==> src/rtl/audio_pkg.sv <==
// Shared audio-path definitions: default widths, output word field positions
// and the framer state encoding.
package audio_pkg;

    localparam int DATA_SIZE_DEFAULT   = 28;
    localparam int SAMPLE_BITS_DEFAULT = 24;

    localparam int CH_BIT  = 27;
    localparam int SEQ_MSB = 26;
    localparam int SEQ_LSB = 24;

    typedef enum logic [1:0] {
        IDLE  = 2'd0,
        SHIFT = 2'd1,
        DONE  = 2'd2,
        WAIT  = 2'd3
    } framer_state_e;

endpackage

==> src/rtl/sample_fifo2.sv <==
// Two-entry valid/ready FIFO. A push into a full FIFO without a simultaneous
// pop is dropped and reported on the one-cycle drop output.
module sample_fifo2 #(
    parameter int WIDTH = 28
) (
    input  logic             clk,
    input  logic             rst,
    input  logic             push,
    input  logic [WIDTH-1:0] push_data,
    output logic             drop,
    output logic             out_valid,
    output logic [WIDTH-1:0] out_data,
    input  logic             out_ready
);

    logic [WIDTH-1:0] head_q, head_d;
    logic [WIDTH-1:0] tail_q, tail_d;
    logic [1:0]       count_q, count_d;
    logic             pop;

    assign out_valid = (count_q != 2'd0);
    assign out_data  = head_q;
    assign pop       = out_valid && out_ready;

    always_comb begin
        head_d  = head_q;
        tail_d  = tail_q;
        count_d = count_q;
        drop    = 1'b0;
        case ({push, pop})
            2'b10: begin
                if (count_q == 2'd0) begin
                    head_d  = push_data;
                    count_d = 2'd1;
                end else if (count_q == 2'd1) begin
                    tail_d  = push_data;
                    count_d = 2'd2;
                end else begin
                    drop = 1'b1;
                end
            end
            2'b01: begin
                if (count_q == 2'd2) begin
                    head_d = tail_q;
                end
                count_d = count_q - 2'd1;
            end
            2'b11: begin
                // Occupancy is unchanged; the pop frees the slot the push needs.
                if (count_q == 2'd1) begin
                    head_d = push_data;
                end else begin
                    head_d = tail_q;
                    tail_d = push_data;
                end
            end
            default: ;
        endcase
    end

    always_ff @(posedge clk) begin
        if (!rst) begin
            head_q  <= '0;
            tail_q  <= '0;
            count_q <= 2'd0;
        end else begin
            head_q  <= head_d;
            tail_q  <= tail_d;
            count_q <= count_d;
        end
    end

endmodule

==> src/rtl/i2s_sample_framer.sv <==
// I2S receiver: oversamples bclk/lrclk/sdata, deserializes each channel slot and
// emits {ch, seq, sample} words through a 2-entry FIFO. I2S_FRAMER_DROPCNT_EN adds drop_count.
module i2s_sample_framer
    import audio_pkg::*;
#(
    parameter int DATA_SIZE   = DATA_SIZE_DEFAULT,
    parameter int SAMPLE_BITS = SAMPLE_BITS_DEFAULT,
    parameter int SYNC_STAGES = 2
) (
    input  logic                 clk,
    input  logic                 rst,
    input  logic                 enable,
    input  logic                 clear,
    input  logic                 bclk,
    input  logic                 lrclk,
    input  logic                 sdata,
    output logic                 source_valid,
    output logic [DATA_SIZE-1:0] source_data,
    input  logic                 source_ready,
    output logic                 overflow,
    output logic                 frame_err
`ifdef I2S_FRAMER_DROPCNT_EN
    ,
    output logic [7:0]           drop_count
`endif
);

    localparam int CNT_W = $clog2(SAMPLE_BITS + 1);
    localparam logic [CNT_W-1:0] CNT_LAST = CNT_W'(SAMPLE_BITS - 1);

    logic [SYNC_STAGES-1:0][2:0] sync_q, sync_d;
    logic                        bclk_s, lr_s, sd_s;
    logic                        bclk_prev_q, bclk_prev_d;
    logic                        lr_q, lr_d;
    logic                        bstb, lr_chg;

    framer_state_e               state_q, state_d;
    logic [CNT_W-1:0]            cnt_q, cnt_d;
    logic                        ch_q, ch_d;
    logic [SAMPLE_BITS-1:0]      sample_q, sample_d;
    logic [2:0]                  seq_q, seq_d;
    logic                        overflow_q, overflow_d;
    logic                        frame_err_q, frame_err_d;
    logic                        frame_err_set;
    logic                        push, drop;
    logic [DATA_SIZE-1:0]        word;

    assign bclk_s = sync_q[SYNC_STAGES-1][2];
    assign lr_s   = sync_q[SYNC_STAGES-1][1];
    assign sd_s   = sync_q[SYNC_STAGES-1][0];
    assign bstb   = bclk_s && !bclk_prev_q;
    assign lr_chg = bstb && (lr_s != lr_q);

    always_comb begin
        sync_d    = sync_q;
        sync_d[0] = {bclk, lrclk, sdata};
        for (int i = 1; i < SYNC_STAGES; i++) begin
            sync_d[i] = sync_q[i-1];
        end
    end

    always_comb begin
        bclk_prev_d   = bclk_s;
        lr_d          = bstb ? lr_s : lr_q;
        state_d       = state_q;
        cnt_d         = cnt_q;
        ch_d          = ch_q;
        sample_d      = sample_q;
        seq_d         = seq_q;
        push          = 1'b0;
        frame_err_set = 1'b0;
        case (state_q)
            IDLE: begin
                if (enable && lr_chg) begin
                    state_d = SHIFT;
                    cnt_d   = '0;
                    ch_d    = lr_s;
                end
            end
            SHIFT: begin
                if (!enable) begin
                    state_d = IDLE;
                end else if (lr_chg) begin
                    // Short slot: drop the partial word and start the new channel.
                    frame_err_set = 1'b1;
                    cnt_d         = '0;
                    ch_d          = lr_s;
                end else if (bstb) begin
                    sample_d = {sample_q[SAMPLE_BITS-2:0], sd_s};
                    cnt_d    = cnt_q + 1'b1;
                    if (cnt_q == CNT_LAST) begin
                        state_d = DONE;
                    end
                end
            end
            DONE: begin
                push    = 1'b1;
                seq_d   = seq_q + 3'd1;
                state_d = enable ? WAIT : IDLE;
            end
            WAIT: begin
                if (!enable) begin
                    state_d = IDLE;
                end else if (lr_chg) begin
                    state_d = SHIFT;
                    cnt_d   = '0;
                    ch_d    = lr_s;
                end
            end
            default: state_d = IDLE;
        endcase
    end

    always_comb begin
        word                   = '0;
        word[CH_BIT]           = ch_q;
        word[SEQ_MSB:SEQ_LSB]  = seq_q;
        word[SAMPLE_BITS-1:0]  = sample_q;
    end

    // Sticky flags: a set event in the same cycle as clear wins.
    always_comb begin
        overflow_d  = drop ? 1'b1 : (clear ? 1'b0 : overflow_q);
        frame_err_d = frame_err_set ? 1'b1 : (clear ? 1'b0 : frame_err_q);
    end

    always_ff @(posedge clk) begin
        if (!rst) begin
            sync_q      <= '0;
            bclk_prev_q <= 1'b0;
            lr_q        <= 1'b0;
            state_q     <= IDLE;
            cnt_q       <= '0;
            ch_q        <= 1'b0;
            sample_q    <= '0;
            seq_q       <= 3'd0;
            overflow_q  <= 1'b0;
            frame_err_q <= 1'b0;
        end else begin
            sync_q      <= sync_d;
            bclk_prev_q <= bclk_prev_d;
            lr_q        <= lr_d;
            state_q     <= state_d;
            cnt_q       <= cnt_d;
            ch_q        <= ch_d;
            sample_q    <= sample_d;
            seq_q       <= seq_d;
            overflow_q  <= overflow_d;
            frame_err_q <= frame_err_d;
        end
    end

    sample_fifo2 #(
        .WIDTH (DATA_SIZE)
    ) u_fifo (
        .clk       (clk),
        .rst       (rst),
        .push      (push),
        .push_data (word),
        .drop      (drop),
        .out_valid (source_valid),
        .out_data  (source_data),
        .out_ready (source_ready)
    );

    assign overflow  = overflow_q;
    assign frame_err = frame_err_q;

`ifdef I2S_FRAMER_DROPCNT_EN
    logic [7:0] drop_count_q, drop_count_d;

    always_comb begin
        drop_count_d = drop_count_q;
        if (drop) begin
            drop_count_d = (drop_count_q == 8'hFF) ? 8'hFF : drop_count_q + 8'd1;
        end else if (clear) begin
            drop_count_d = 8'd0;
        end
    end

    always_ff @(posedge clk) begin
        if (!rst) begin
            drop_count_q <= 8'd0;
        end else begin
            drop_count_q <= drop_count_d;
        end
    end

    assign drop_count = drop_count_q;
`else
    // Without the counter, drops are recorded only by the sticky overflow flag.
`endif

endmodule

==> config.mk <==
export PLATFORM = asap7
export DESIGN_NAME = i2s_sample_framer
export DESIGN_NICKNAME = d
export VERILOG_FILES = /design/src/rtl/audio_pkg.sv /design/src/rtl/sample_fifo2.sv /design/src/rtl/i2s_sample_framer.sv
export SDC_FILE = /design/constraint.sdc
export NUM_CORES = 1
export LEC_CHECK = 0
export BUFFER_PORTS_ARGS = -buffer_cell BUFx2_ASAP7_75t_R
export CAP_MARGIN = 5
export CELL_PAD_IN_SITES_DETAIL_PLACEMENT = 1
export CELL_PAD_IN_SITES_GLOBAL_PLACEMENT = 1
export CORE_MARGIN = 1
export CORE_UTILIZATION = 44
export CORNER = BC
export CTS_CLUSTER_SIZE = 16
export DETAILED_ROUTE_END_ITERATION = 12
export PLACE_DENSITY = 0.78
export SLEW_MARGIN = 20
export SYNTH_ARGS = -nofsm -noshare
export SYNTH_HDL_FRONTEND = slang
export SYNTH_HIERARCHICAL = 1
export SYNTH_MINIMUM_KEEP_SIZE = 0
export SYNTH_SLANG_ARGS = --single-unit
==> constraint.sdc <==
# times in ps, capacitances in fF
create_clock -name clk -period 220 [get_ports clk]
set_clock_uncertainty 5 [all_clocks]
set_input_delay 11 -clock clk [delete_from_list [all_inputs] [get_ports clk]]
set_output_delay 11 -clock clk [all_outputs]
set_load 3 [all_outputs]
==> impl_metrics.csv, run 1 <==
group,metric,value,unit
drt,top_layer_used,"M5",
setup_path,rr_worst_depth,8,
drt,routed_wl,1502,um
drt,wirelength_m2,610,um
synth,yosysWarnings,33,
setup_path,critPathMaxFanout,17,
finish,final_cell_mix,"126 x INVx1, 102 x DFFHQNx1, 59 x OR3x1, 58 x BUFx2, 56 x OA211x2",
cts,postCtsSetupBuffers,0,
synth,syn-num-nets,565,
drt,wl_per_cell,2.134,um
timing,tightest_slew,93.04,ps
pwr,power_density,15380,nW/um^2
drt,first_pass_iters,6,
die,num_rows,47,
finish,drive_gt1_share,32.95,%
pwr,p_leak,53.43,nW
global_route,first_global_vias,4867,
timing,period_share,96.59,%
synth,syn_area,71.79,um^2
placed_design,dpl_worst_slack,5.720,ps
pwr,p_sw,0.2967,mW
synth,synth_seq_cells,103,
setup_path,rrSetupSlack,8,ps
finish,area.growth.synth_to_final,10.22,%
cts,clk_latency,52,ps
die,die_area,218.2,um^2
setup_path,rr_endpoint,"u_fifo/out_data[15]",
timing,setup_viol,0,
drt,num_vias,5109,
cts,htreeDepth,3,
drt,initialDrtViolationCount,187,
pwr,p_clk_share,37.8,%
pwr,sw_frac_of_total,24.38,%
timing,setup_ws,7.508,ps
drt,postRouteAntennaNets,0,
timing,setup-tns-final,0,ps
min_path,min_to,"u_fifo/tail_q[27]",
pwr,seq_power_share,57.8,%
timing,hold_viol_final,0,
pwr,ir_drop,5.143,mV
die,fp.dieH,14.77,um
global_route,grt_usage,8.568,%
timing,period_minus_slack,212.5,ps
timing,slew_headroom,70.92,%
global_route,grt_pass1_wl,2376,um
synth,postSynthAreaPerCell,0.1289,um^2
cts,clk_pin_slew,23,ps
global_route,grt_remaining_overflow,0,
placed_design,place.gp.congestion,0.5386,
finish,n_fill_cell,1075,
setup_path,end_kind,"register",
timing,rsz0062_at_grt,"false",
synth,synthDistinctLibCells,32,
drt,post_drt_via_cell_ratio,7.257,
cts,cts_buffers,9,
setup_path,worstSetupStartpoint,"state_q[1]",
finish,n_antenna_cell,0,
finish,fin_util,48.93,%
finish,layout_commonest_cell,"INVx1",
die,die_w,14.77,um
timing,drv_slew,0,
global_route,grt_max_degree,55,
timing,max_freq,4706,MHz
setup_path,arrival,244,ps
status,status,"complete, no violations",
timing,worst_hold_slack,3.308,ps
setup_path,critPathKind,"register to register",
die,ios,39,
min_path,hold_depth,3,
pwr,p_int,0.9201,mW
cts,cts_tree,"built",
finish,stdcell_area,79.13,um^2
placed_design,dp_hpwl,1028,um
cts,root_buffer,"BUFx4",
drt,wl_m4,106,um
cts,clockBufferDepth,2,
pwr,pwr-share-comb,4.4,%
synth,ys_seq_area_share,41.84,%
setup_path,r2r_start,"state_q[1]",
setup_path,worstSetupStartpointType,"register",
min_path,min-delay-start,"rst",
min_path,min_path_type,"primary input to register",
finish,layout.nets,613,
synth,netlist_instances,557,
cts,clock_sinks,103,
drt,route.m3.wl,753,um
die,start_util,44.39,%
flow_run,cap_violations,0,
placed_design,port_buffers,38,
setup_path,required,252,ps
placed_design,place_area,75.63,um^2
die,core-area,161.7,um^2
drt,drc_errors,0,
==> layer usage <==
layer | global-route usage, % | up-vias
M4 | 2.252 | 39
M2 | 19.40 | 2815
M7 | 0 | -
M3 | 17.90 | 243
M1 | - | 2012
M5 | 1.941 | 0
M6 | 0 | 0
==> through the flow <==
step                power, mW  std cells
finish                  1.217        704
global route            1.238        704
CTS                     1.216        704
detailed placement     0.7781        668
global placement       0.7772        668
floorplan              0.7712        557
==> cell usage after synthesis <==
| cell | number | share of area, % |
|---|---|---|
| AOI22x1 | 2 | 0.41 |
| NOR2x1 | 4 | 0.49 |
| OAI21x1 | 19 | 3.1 |
| OAI22x1 | 1 | 0.20 |
| OA211x2 | 56 | 9.1 |
| AO32x1 | 28 | 4.5 |
| AOI221x1 | 28 | 8.0 |
| AND2x2 | 24 | 2.9 |
| XNOR2x2 | 3 | 0.67 |
| NOR3x2 | 1 | 0.41 |
| AND5x1 | 1 | 0.16 |
| AOI21x1 | 1 | 0.16 |
| BUFx3 | 9 | 1.1 |
| DFFHQNx1 | 103 | 42 |
| INVx1 | 127 | 7.7 |
| AND2x4 | 1 | 0.20 |
| BUFx4f | 1 | 0.16 |
| BUFx6f | 8 | 1.6 |
| NOR2x2 | 2 | 0.41 |
| OA21x2 | 7 | 1.0 |
| NAND2x1 | 6 | 0.73 |
| XOR2x2 | 2 | 0.45 |
| OR3x1 | 59 | 7.2 |
| NOR3x1 | 1 | 0.22 |
| AND3x1 | 7 | 0.85 |
| INVx2 | 2 | 0.16 |
| AND4x1 | 7 | 1.0 |
| OR5x1 | 1 | 0.16 |
| AO21x1 | 15 | 1.8 |
| OR4x1 | 1 | 0.14 |
| OR2x2 | 2 | 0.24 |
| BUFx2 | 28 | 2.8 |
==> state kept, by name (all words and copies together), names as in the netlist <==
name             flops
sample_q            24
state_q              2
sd_s                 1
sync_d               3
lr_q                 1
cnt_q                5
u_fifo/tail_q       28
lr_s                 1
u_fifo/out_data     28
ch_q                 1
bclk_prev_q          1
bclk_prev_d          1
frame_err            1
overflow             1
u_fifo/count_q       2
seq_q                3
==> final cells by class <==
class / count / area, um^2 / share of cell area (%)
multi-input cells: 279 / 31.97 / 40.41
flip-flops and latches: 103 / 30.05 / 37.98
repair buffers: 83 / 6.678 / 8.439
inverters: 129 / 5.686 / 7.186
well taps: 94 / 2.741 / 3.464
clock buffers: 12 / 1.589 / 2.008
clock inverters: 4 / 0.4082 / 0.5159
==> cell families after synthesis <==
family	synth area share [%]
buffers and inverters	13.63
AOI/OAI and AO/OA	28.29
and+or+nand+nor	15.13
DFF	41.84
xor gates and xnor gates	1.117
==> how the worst max path moves through the flow <==
stage	end	depth (start not counted)
floorplan	u_fifo/out_data[11]	8
global placement	u_fifo/tail_q[7]	5
detailed placement	u_fifo/tail_q[9]	5
CTS	u_fifo/out_data[15]	8
global route	u_fifo/out_data[17]	8
finish	u_fifo/out_data[15]	8
==> critical path, stage by stage, from the launching register on <==
cell	delay [ps]
DFFHQNx2	52
INVx2	12
AND2x2	24
AND2x4	17
BUFx3	22
NAND2x1	11
BUFx5	28
OAI21x1	11
AOI221x1	14
==> power by group through the flow <==
stage	Sequential [mW]	Clock, mW	Combinational, mW
2_1_floorplan	0.733	0	0.0380
3_3_place_gp	0.733	0	0.0444
3_5_place_dp	0.733	0	0.0452
4_1_cts	0.704	0.460	0.0526
5_1_grt	0.704	0.479	0.0552
6_report	0.704	0.460	0.0530
==> timing repair <==
item	in CTS	in global routing
endpoints found under the setup margin	0	16
gates resized for setup	0	3
hold buffers	20	0
endpoints found under the hold margin	20	0
(Power assumes the default switching activity.)
==> inputs of run 2 (changes only) <==
- CORE_ASPECT_RATIO: not set -> 2
==> impl_metrics.csv, run 2 (synthesis gave the netlist of run 1 again) <==
group,metric,value,unit
drt,top_layer_used,"M5",
drt,routed_wl,1523,um
setup_path,required,253,ps
timing,period_share,96.57,%
placed_design,dp_cells,702,
setup_path,worstSetupStartpointType,"register",
pwr,power_density,15920,nW/um^2
drt,first_pass_iters,4,
min_path,hold_depth,5,
setup_path,critPathKind,"register to register",
timing,tightest_slew,98.79,ps
drt,wirelength_m2,510,um
cts,htreeDepth,3,
timing,rsz0062_at_grt,"false",
drt,num_vias,5011,
finish,n_fill_cell,1103,
setup_path,arrival,245,ps
die,core-area,159.7,um^2
placed_design,place.gp.congestion,0.5195,
timing,setup_viol,0,
die,start_util,44.94,%
setup_path,rr_worst_depth,7,
drt,drc_errors,0,
timing,setup-tns-final,0,ps
die,num_rows,66,
finish,n_antenna_cell,0,
flow_run,cap_violations,0,
pwr,p_leak,53.62,nW
timing,drv_slew,0,
finish,multiInputGateArea,32.06,um^2
cts,cts_tree,"built",
die,die_area,221.3,um^2
cts,root_buffer,"BUFx4",
status,status,"complete, no violations",
placed_design,dp_hpwl,1063,um
drt,route.m3.wl,891,um
drt,postRouteAntennaNets,0,
cts,clk_pin_slew,21,ps
finish,layout_commonest_cell,"INVx1",
timing,period_minus_slack,212.4,ps
finish,final_cell_mix,"126 x INVx1, 103 x DFFHQNx1, 59 x OR3x1, 59 x BUFx2, 56 x OA211x2",
die,die_w,11.03,um
global_route,grt_usage,8.496,%
setup_path,end_kind,"register",
finish,layout.nets,609,
cts,clk_latency,50,ps
timing,hold_viol_final,0,
finish,regArea,30.03,um^2
cts,cts_buffers,9,
finish,area.growth.synth_to_final,11.92,%
drt,initialDrtViolationCount,140,
global_route,grt_pass1_wl,2429,um
global_route,grt_max_degree,66,
timing,max_freq,4707,MHz
finish,drive_gt1_share,32.34,%
die,ios,39,
placed_design,port_buffers,38,
cts,clock_sinks,103,
cts,clockBufferDepth,2,
pwr,ir_drop,5.696,mV
drt,post_drt_via_cell_ratio,6.790,
global_route,first_global_vias,5014,
min_path,min_path_type,"primary input to register",
drt,wl_m4,73,um
finish,fin_cells,738,
global_route,grt_remaining_overflow,0,
drt,wl_per_cell,2.064,um
timing,slew_headroom,69.13,%
setup_path,critPathMaxFanout,18,
die,fp.dieH,20.06,um
run 2: cell types whose count changed in the layout (fill, tap and decap cells not counted), sizes merged:
cell / change
INV: -1
BUF: -3
run 2: layer usage:
layer  GRT usage, %  up-vias
M1                -     2004
M2            15.57     2779
M3            20.31      189
M4            1.868       39
M5            2.877        0
M6                0        0
M7                0        -
run 2: worst paths after layout:
check | from | end | slack (ps)
setup / recovery | state_q[1] | u_fifo/out_data[15] | 8
hold / removal | enable | ch_q | 7
setup reg to reg | state_q[1] | u_fifo/out_data[15] | 8
hold reg to reg | u_fifo/out_data[20] | u_fifo/out_data[20] | 36
run 2: worst max-delay path, cell delays in order, from the launching register on:
cell and delay [ps]:
DFFHQNx1 51, INVx2 15, AND2x2 22, AND2x4 24, AO21x1 17, AOI22x1 12
BUFx3 31, AOI221x1 16
run 2: where the power goes:
| part | total, mW | switching, mW | internal, mW | leakage (nW) |
|---|---|---|---|---|
| Clock | 0.524 | 0.257 | 0.267 | 2.13 |
| Sequential | 0.704 | 0.00202 | 0.702 | 17.0 |
| Combinational | 0.0508 | 0.0299 | 0.0209 | 34.5 |
| Total | 1.28 | 0.289 | 0.991 | 53.6 |
run 2: timing repair:
item	CTS	global route
hold buffers	20	0
setup buffers	0	0
resized for setup	1	0
setup endpoints to repair	4	0
hold endpoints to repair	14	0
run 2: area by class of cell:
cell class	count	share of cell area [%]
Multi-Input combinational cell	279	39.90
Sequential cell	103	37.38
Timing Repair Buffer	79	7.839
Inverter	129	7.077
Tap cell	132	4.790
Clock buffer	13	2.613
Clock inverter	3	0.3992
run 2: through the flow:
| step | hold slack [ps] | instance area (um^2) | utilization [%] | worst slack [ps] | total power [mW] |
|---|---|---|---|---|---|
| final | 7.134 | 80.35 | 50.30 | 7.552 | 1.279 |
| after global routing | 5.069 | 80.35 | 50.30 | 2.817 | 1.303 |
| after CTS | 4.840 | 80.35 | 50.30 | 9.058 | 1.282 |
| after detailed placement | 19.90 | 76.38 | 47.82 | 5.070 | 0.7769 |
| after global placement | 19.85 | 76.38 | 47.82 | 9.084 | 0.7764 |
| after floorplan | 8.153 | 71.81 | - | 3.421 | 0.7712 |
==> inputs of run 3 (changes only) <==
- RECOVER_POWER: not set -> 100
==> impl_metrics.csv, run 3 (synthesis gave the netlist of run 1 again) <==
group,metric,value,unit
status,status,"complete, no violations",
placed_design,dpl_worst_slack,5.070,ps
placed_design,place_area,76.38,um^2
cts,root_buffer,"BUFx4",
finish,stdcell_area,80.23,um^2
pwr,p_leak,53.39,nW
setup_path,arrival,245,ps
setup_path,cpMaxStageDelayCell,"DFFHQNx1",
cts,clk_pin_slew,21,ps
global_route,grt_remaining_overflow,0,
timing,period_minus_slack,212.5,ps
die,core-area,159.7,um^2
die,start_util,44.94,%
setup_path,required,253,ps
timing,setup_ws,7.467,ps
placed_design,port_buffers,38,
global_route,grt_pass1_wl,2429,um
drt,wl_per_cell,2.062,um
placed_design,dp_hpwl,1063,um
global_route,grt_usage,8.496,%
die,ios,39,
timing,period_share,96.61,%
timing,drv_slew,0,
pwr,ir_drop,5.708,mV
global_route,first_global_vias,5014,
timing,tightest_slew,206.8,ps
die,die_area,221.3,um^2
cts,htreeDepth,3,
flow_run,cap_violations,0,
setup_path,end_kind,"register",
global_route,grt_max_degree,66,
timing,hold_viol_final,0,
die,num_rows,66,
timing,setup-tns-final,0,ps
drt,drc_errors,0,
finish,n_antenna_cell,0,
finish,final_cell_mix,"126 x INVx1, 103 x DFFHQNx1, 63 x BUFx2, 59 x OR3x1, 56 x OA211x2",
cts,clockBufferDepth,2,
die,die_w,11.03,um
cts,cts_buffers,9,
drt,num_vias,4998,
setup_path,worstPathCellList,"INVx2 -> AND2x2 -> AND2x4 -> AO21x1 -> AOI22x1 -> BUFx3 -> AOI221x1",
cts,clock_sinks,103,
drt,routed_wl,1522,um
finish,layout.nets,609,
finish,drive_gt1_share,32.34,%
pwr,p_total,1.281,mW
cts,cts_tree,"built",
timing,worst_hold_slack,7.139,ps
setup_path,slowest_delay,52,ps
drt,postRouteAntennaNets,0,
setup_path,critPathKind,"register to register",
setup_path,critPathMaxFanout,18,
timing,rsz0062_at_grt,"false",
cts,clk_latency,50,ps
finish,area.growth.synth_to_final,11.76,%
timing,setup_viol,0,
cts,postCtsSetupBuffers,0,
pwr,power_density,15960,nW/um^2
timing,slew_headroom,35.38,%
drt,post_drt_via_cell_ratio,6.772,
setup_path,worstSetupStartpointType,"register",
timing,max_freq,4705,MHz
finish,n_fill_cell,1101,
die,fp.dieH,20.06,um
placed_design,place.gp.congestion,0.5195,
drt,initialDrtViolationCount,157,
finish,layout_commonest_cell,"INVx1",
min_path,min_path_type,"primary input to register",
drt,first_pass_iters,4,
==> run 3: cell count changes in the layout (fill, tap and decap cells not counted) <==
cell,before,now
BUFx2,59,63
BUFx6f,4,3
BUFx3,17,14
==> run 3: through the flow <==
stage,std cells,util [%]
6_report,738,50.23
4_1_cts,738,50.30
3_3_place_gp,702,47.82
3_5_place_dp,702,47.82
5_1_grt,738,50.23
2_1_floorplan,557,-
==> run 3: cell type report <==
cell class                 instances  area [um^2]  share of cell area [%]
multi-input combinational        279        32.06                   39.96
sequential                       103        30.03                   37.43
timing repair buffer              79        6.182                   7.705
inverter                         129        5.686                   7.087
tap                              132        3.849                   4.797
clock buffer                      13        2.100                   2.617
clock inverter                     3       0.3208                  0.3998
==> run 3: worst max-delay path: cells and delay by family (launching register included) <==
| family | cells | cell delay [ps] |
|---|---|---|
| buffers and inverters | 2 | 47 |
| flip-flops | 1 | 51 |
| AO/OA/AOI/OAI | 3 | 45 |
| AND/OR/NAND/NOR | 2 | 46 |
==> run 3: per-layer routing <==
layer  vias up  track usage (%)  routed length (um)
M1        2004                -                   -
M2        2763            15.57                 513
M3         193            20.31                 890
M4          38            1.868                  70
M5           0            2.877                  48
M6           0                0                   0
M7           -                0                   0
==> run 3: what timing repair did <==
action                                  4_1_cts  5_1_grt
hold endpoints to repair                     14        0
resized for setup                             1        0
endpoints found under the setup margin        4        0
hold buffers                                 20        0
==> run 3: worst paths after layout <==
check                                    startpoint                  end  slack [ps]  cells after the start
worst max-delay path                     state_q[1]  u_fifo/out_data[15]           7                      7
worst min-delay path                         enable                 ch_q           7                      5
worst max register to register           state_q[1]  u_fifo/out_data[15]           7                      7
worst min register to register  u_fifo/out_data[20]  u_fifo/out_data[20]          36                      1
==> run 3: power breakdown <==
group | internal (mW) | switching (mW) | total [mW]
registers | 0.702 | 0.00203 | 0.704
clock network | 0.267 | 0.257 | 0.524
logic | 0.0226 | 0.0297 | 0.0524
total | 0.992 | 0.288 | 1.28
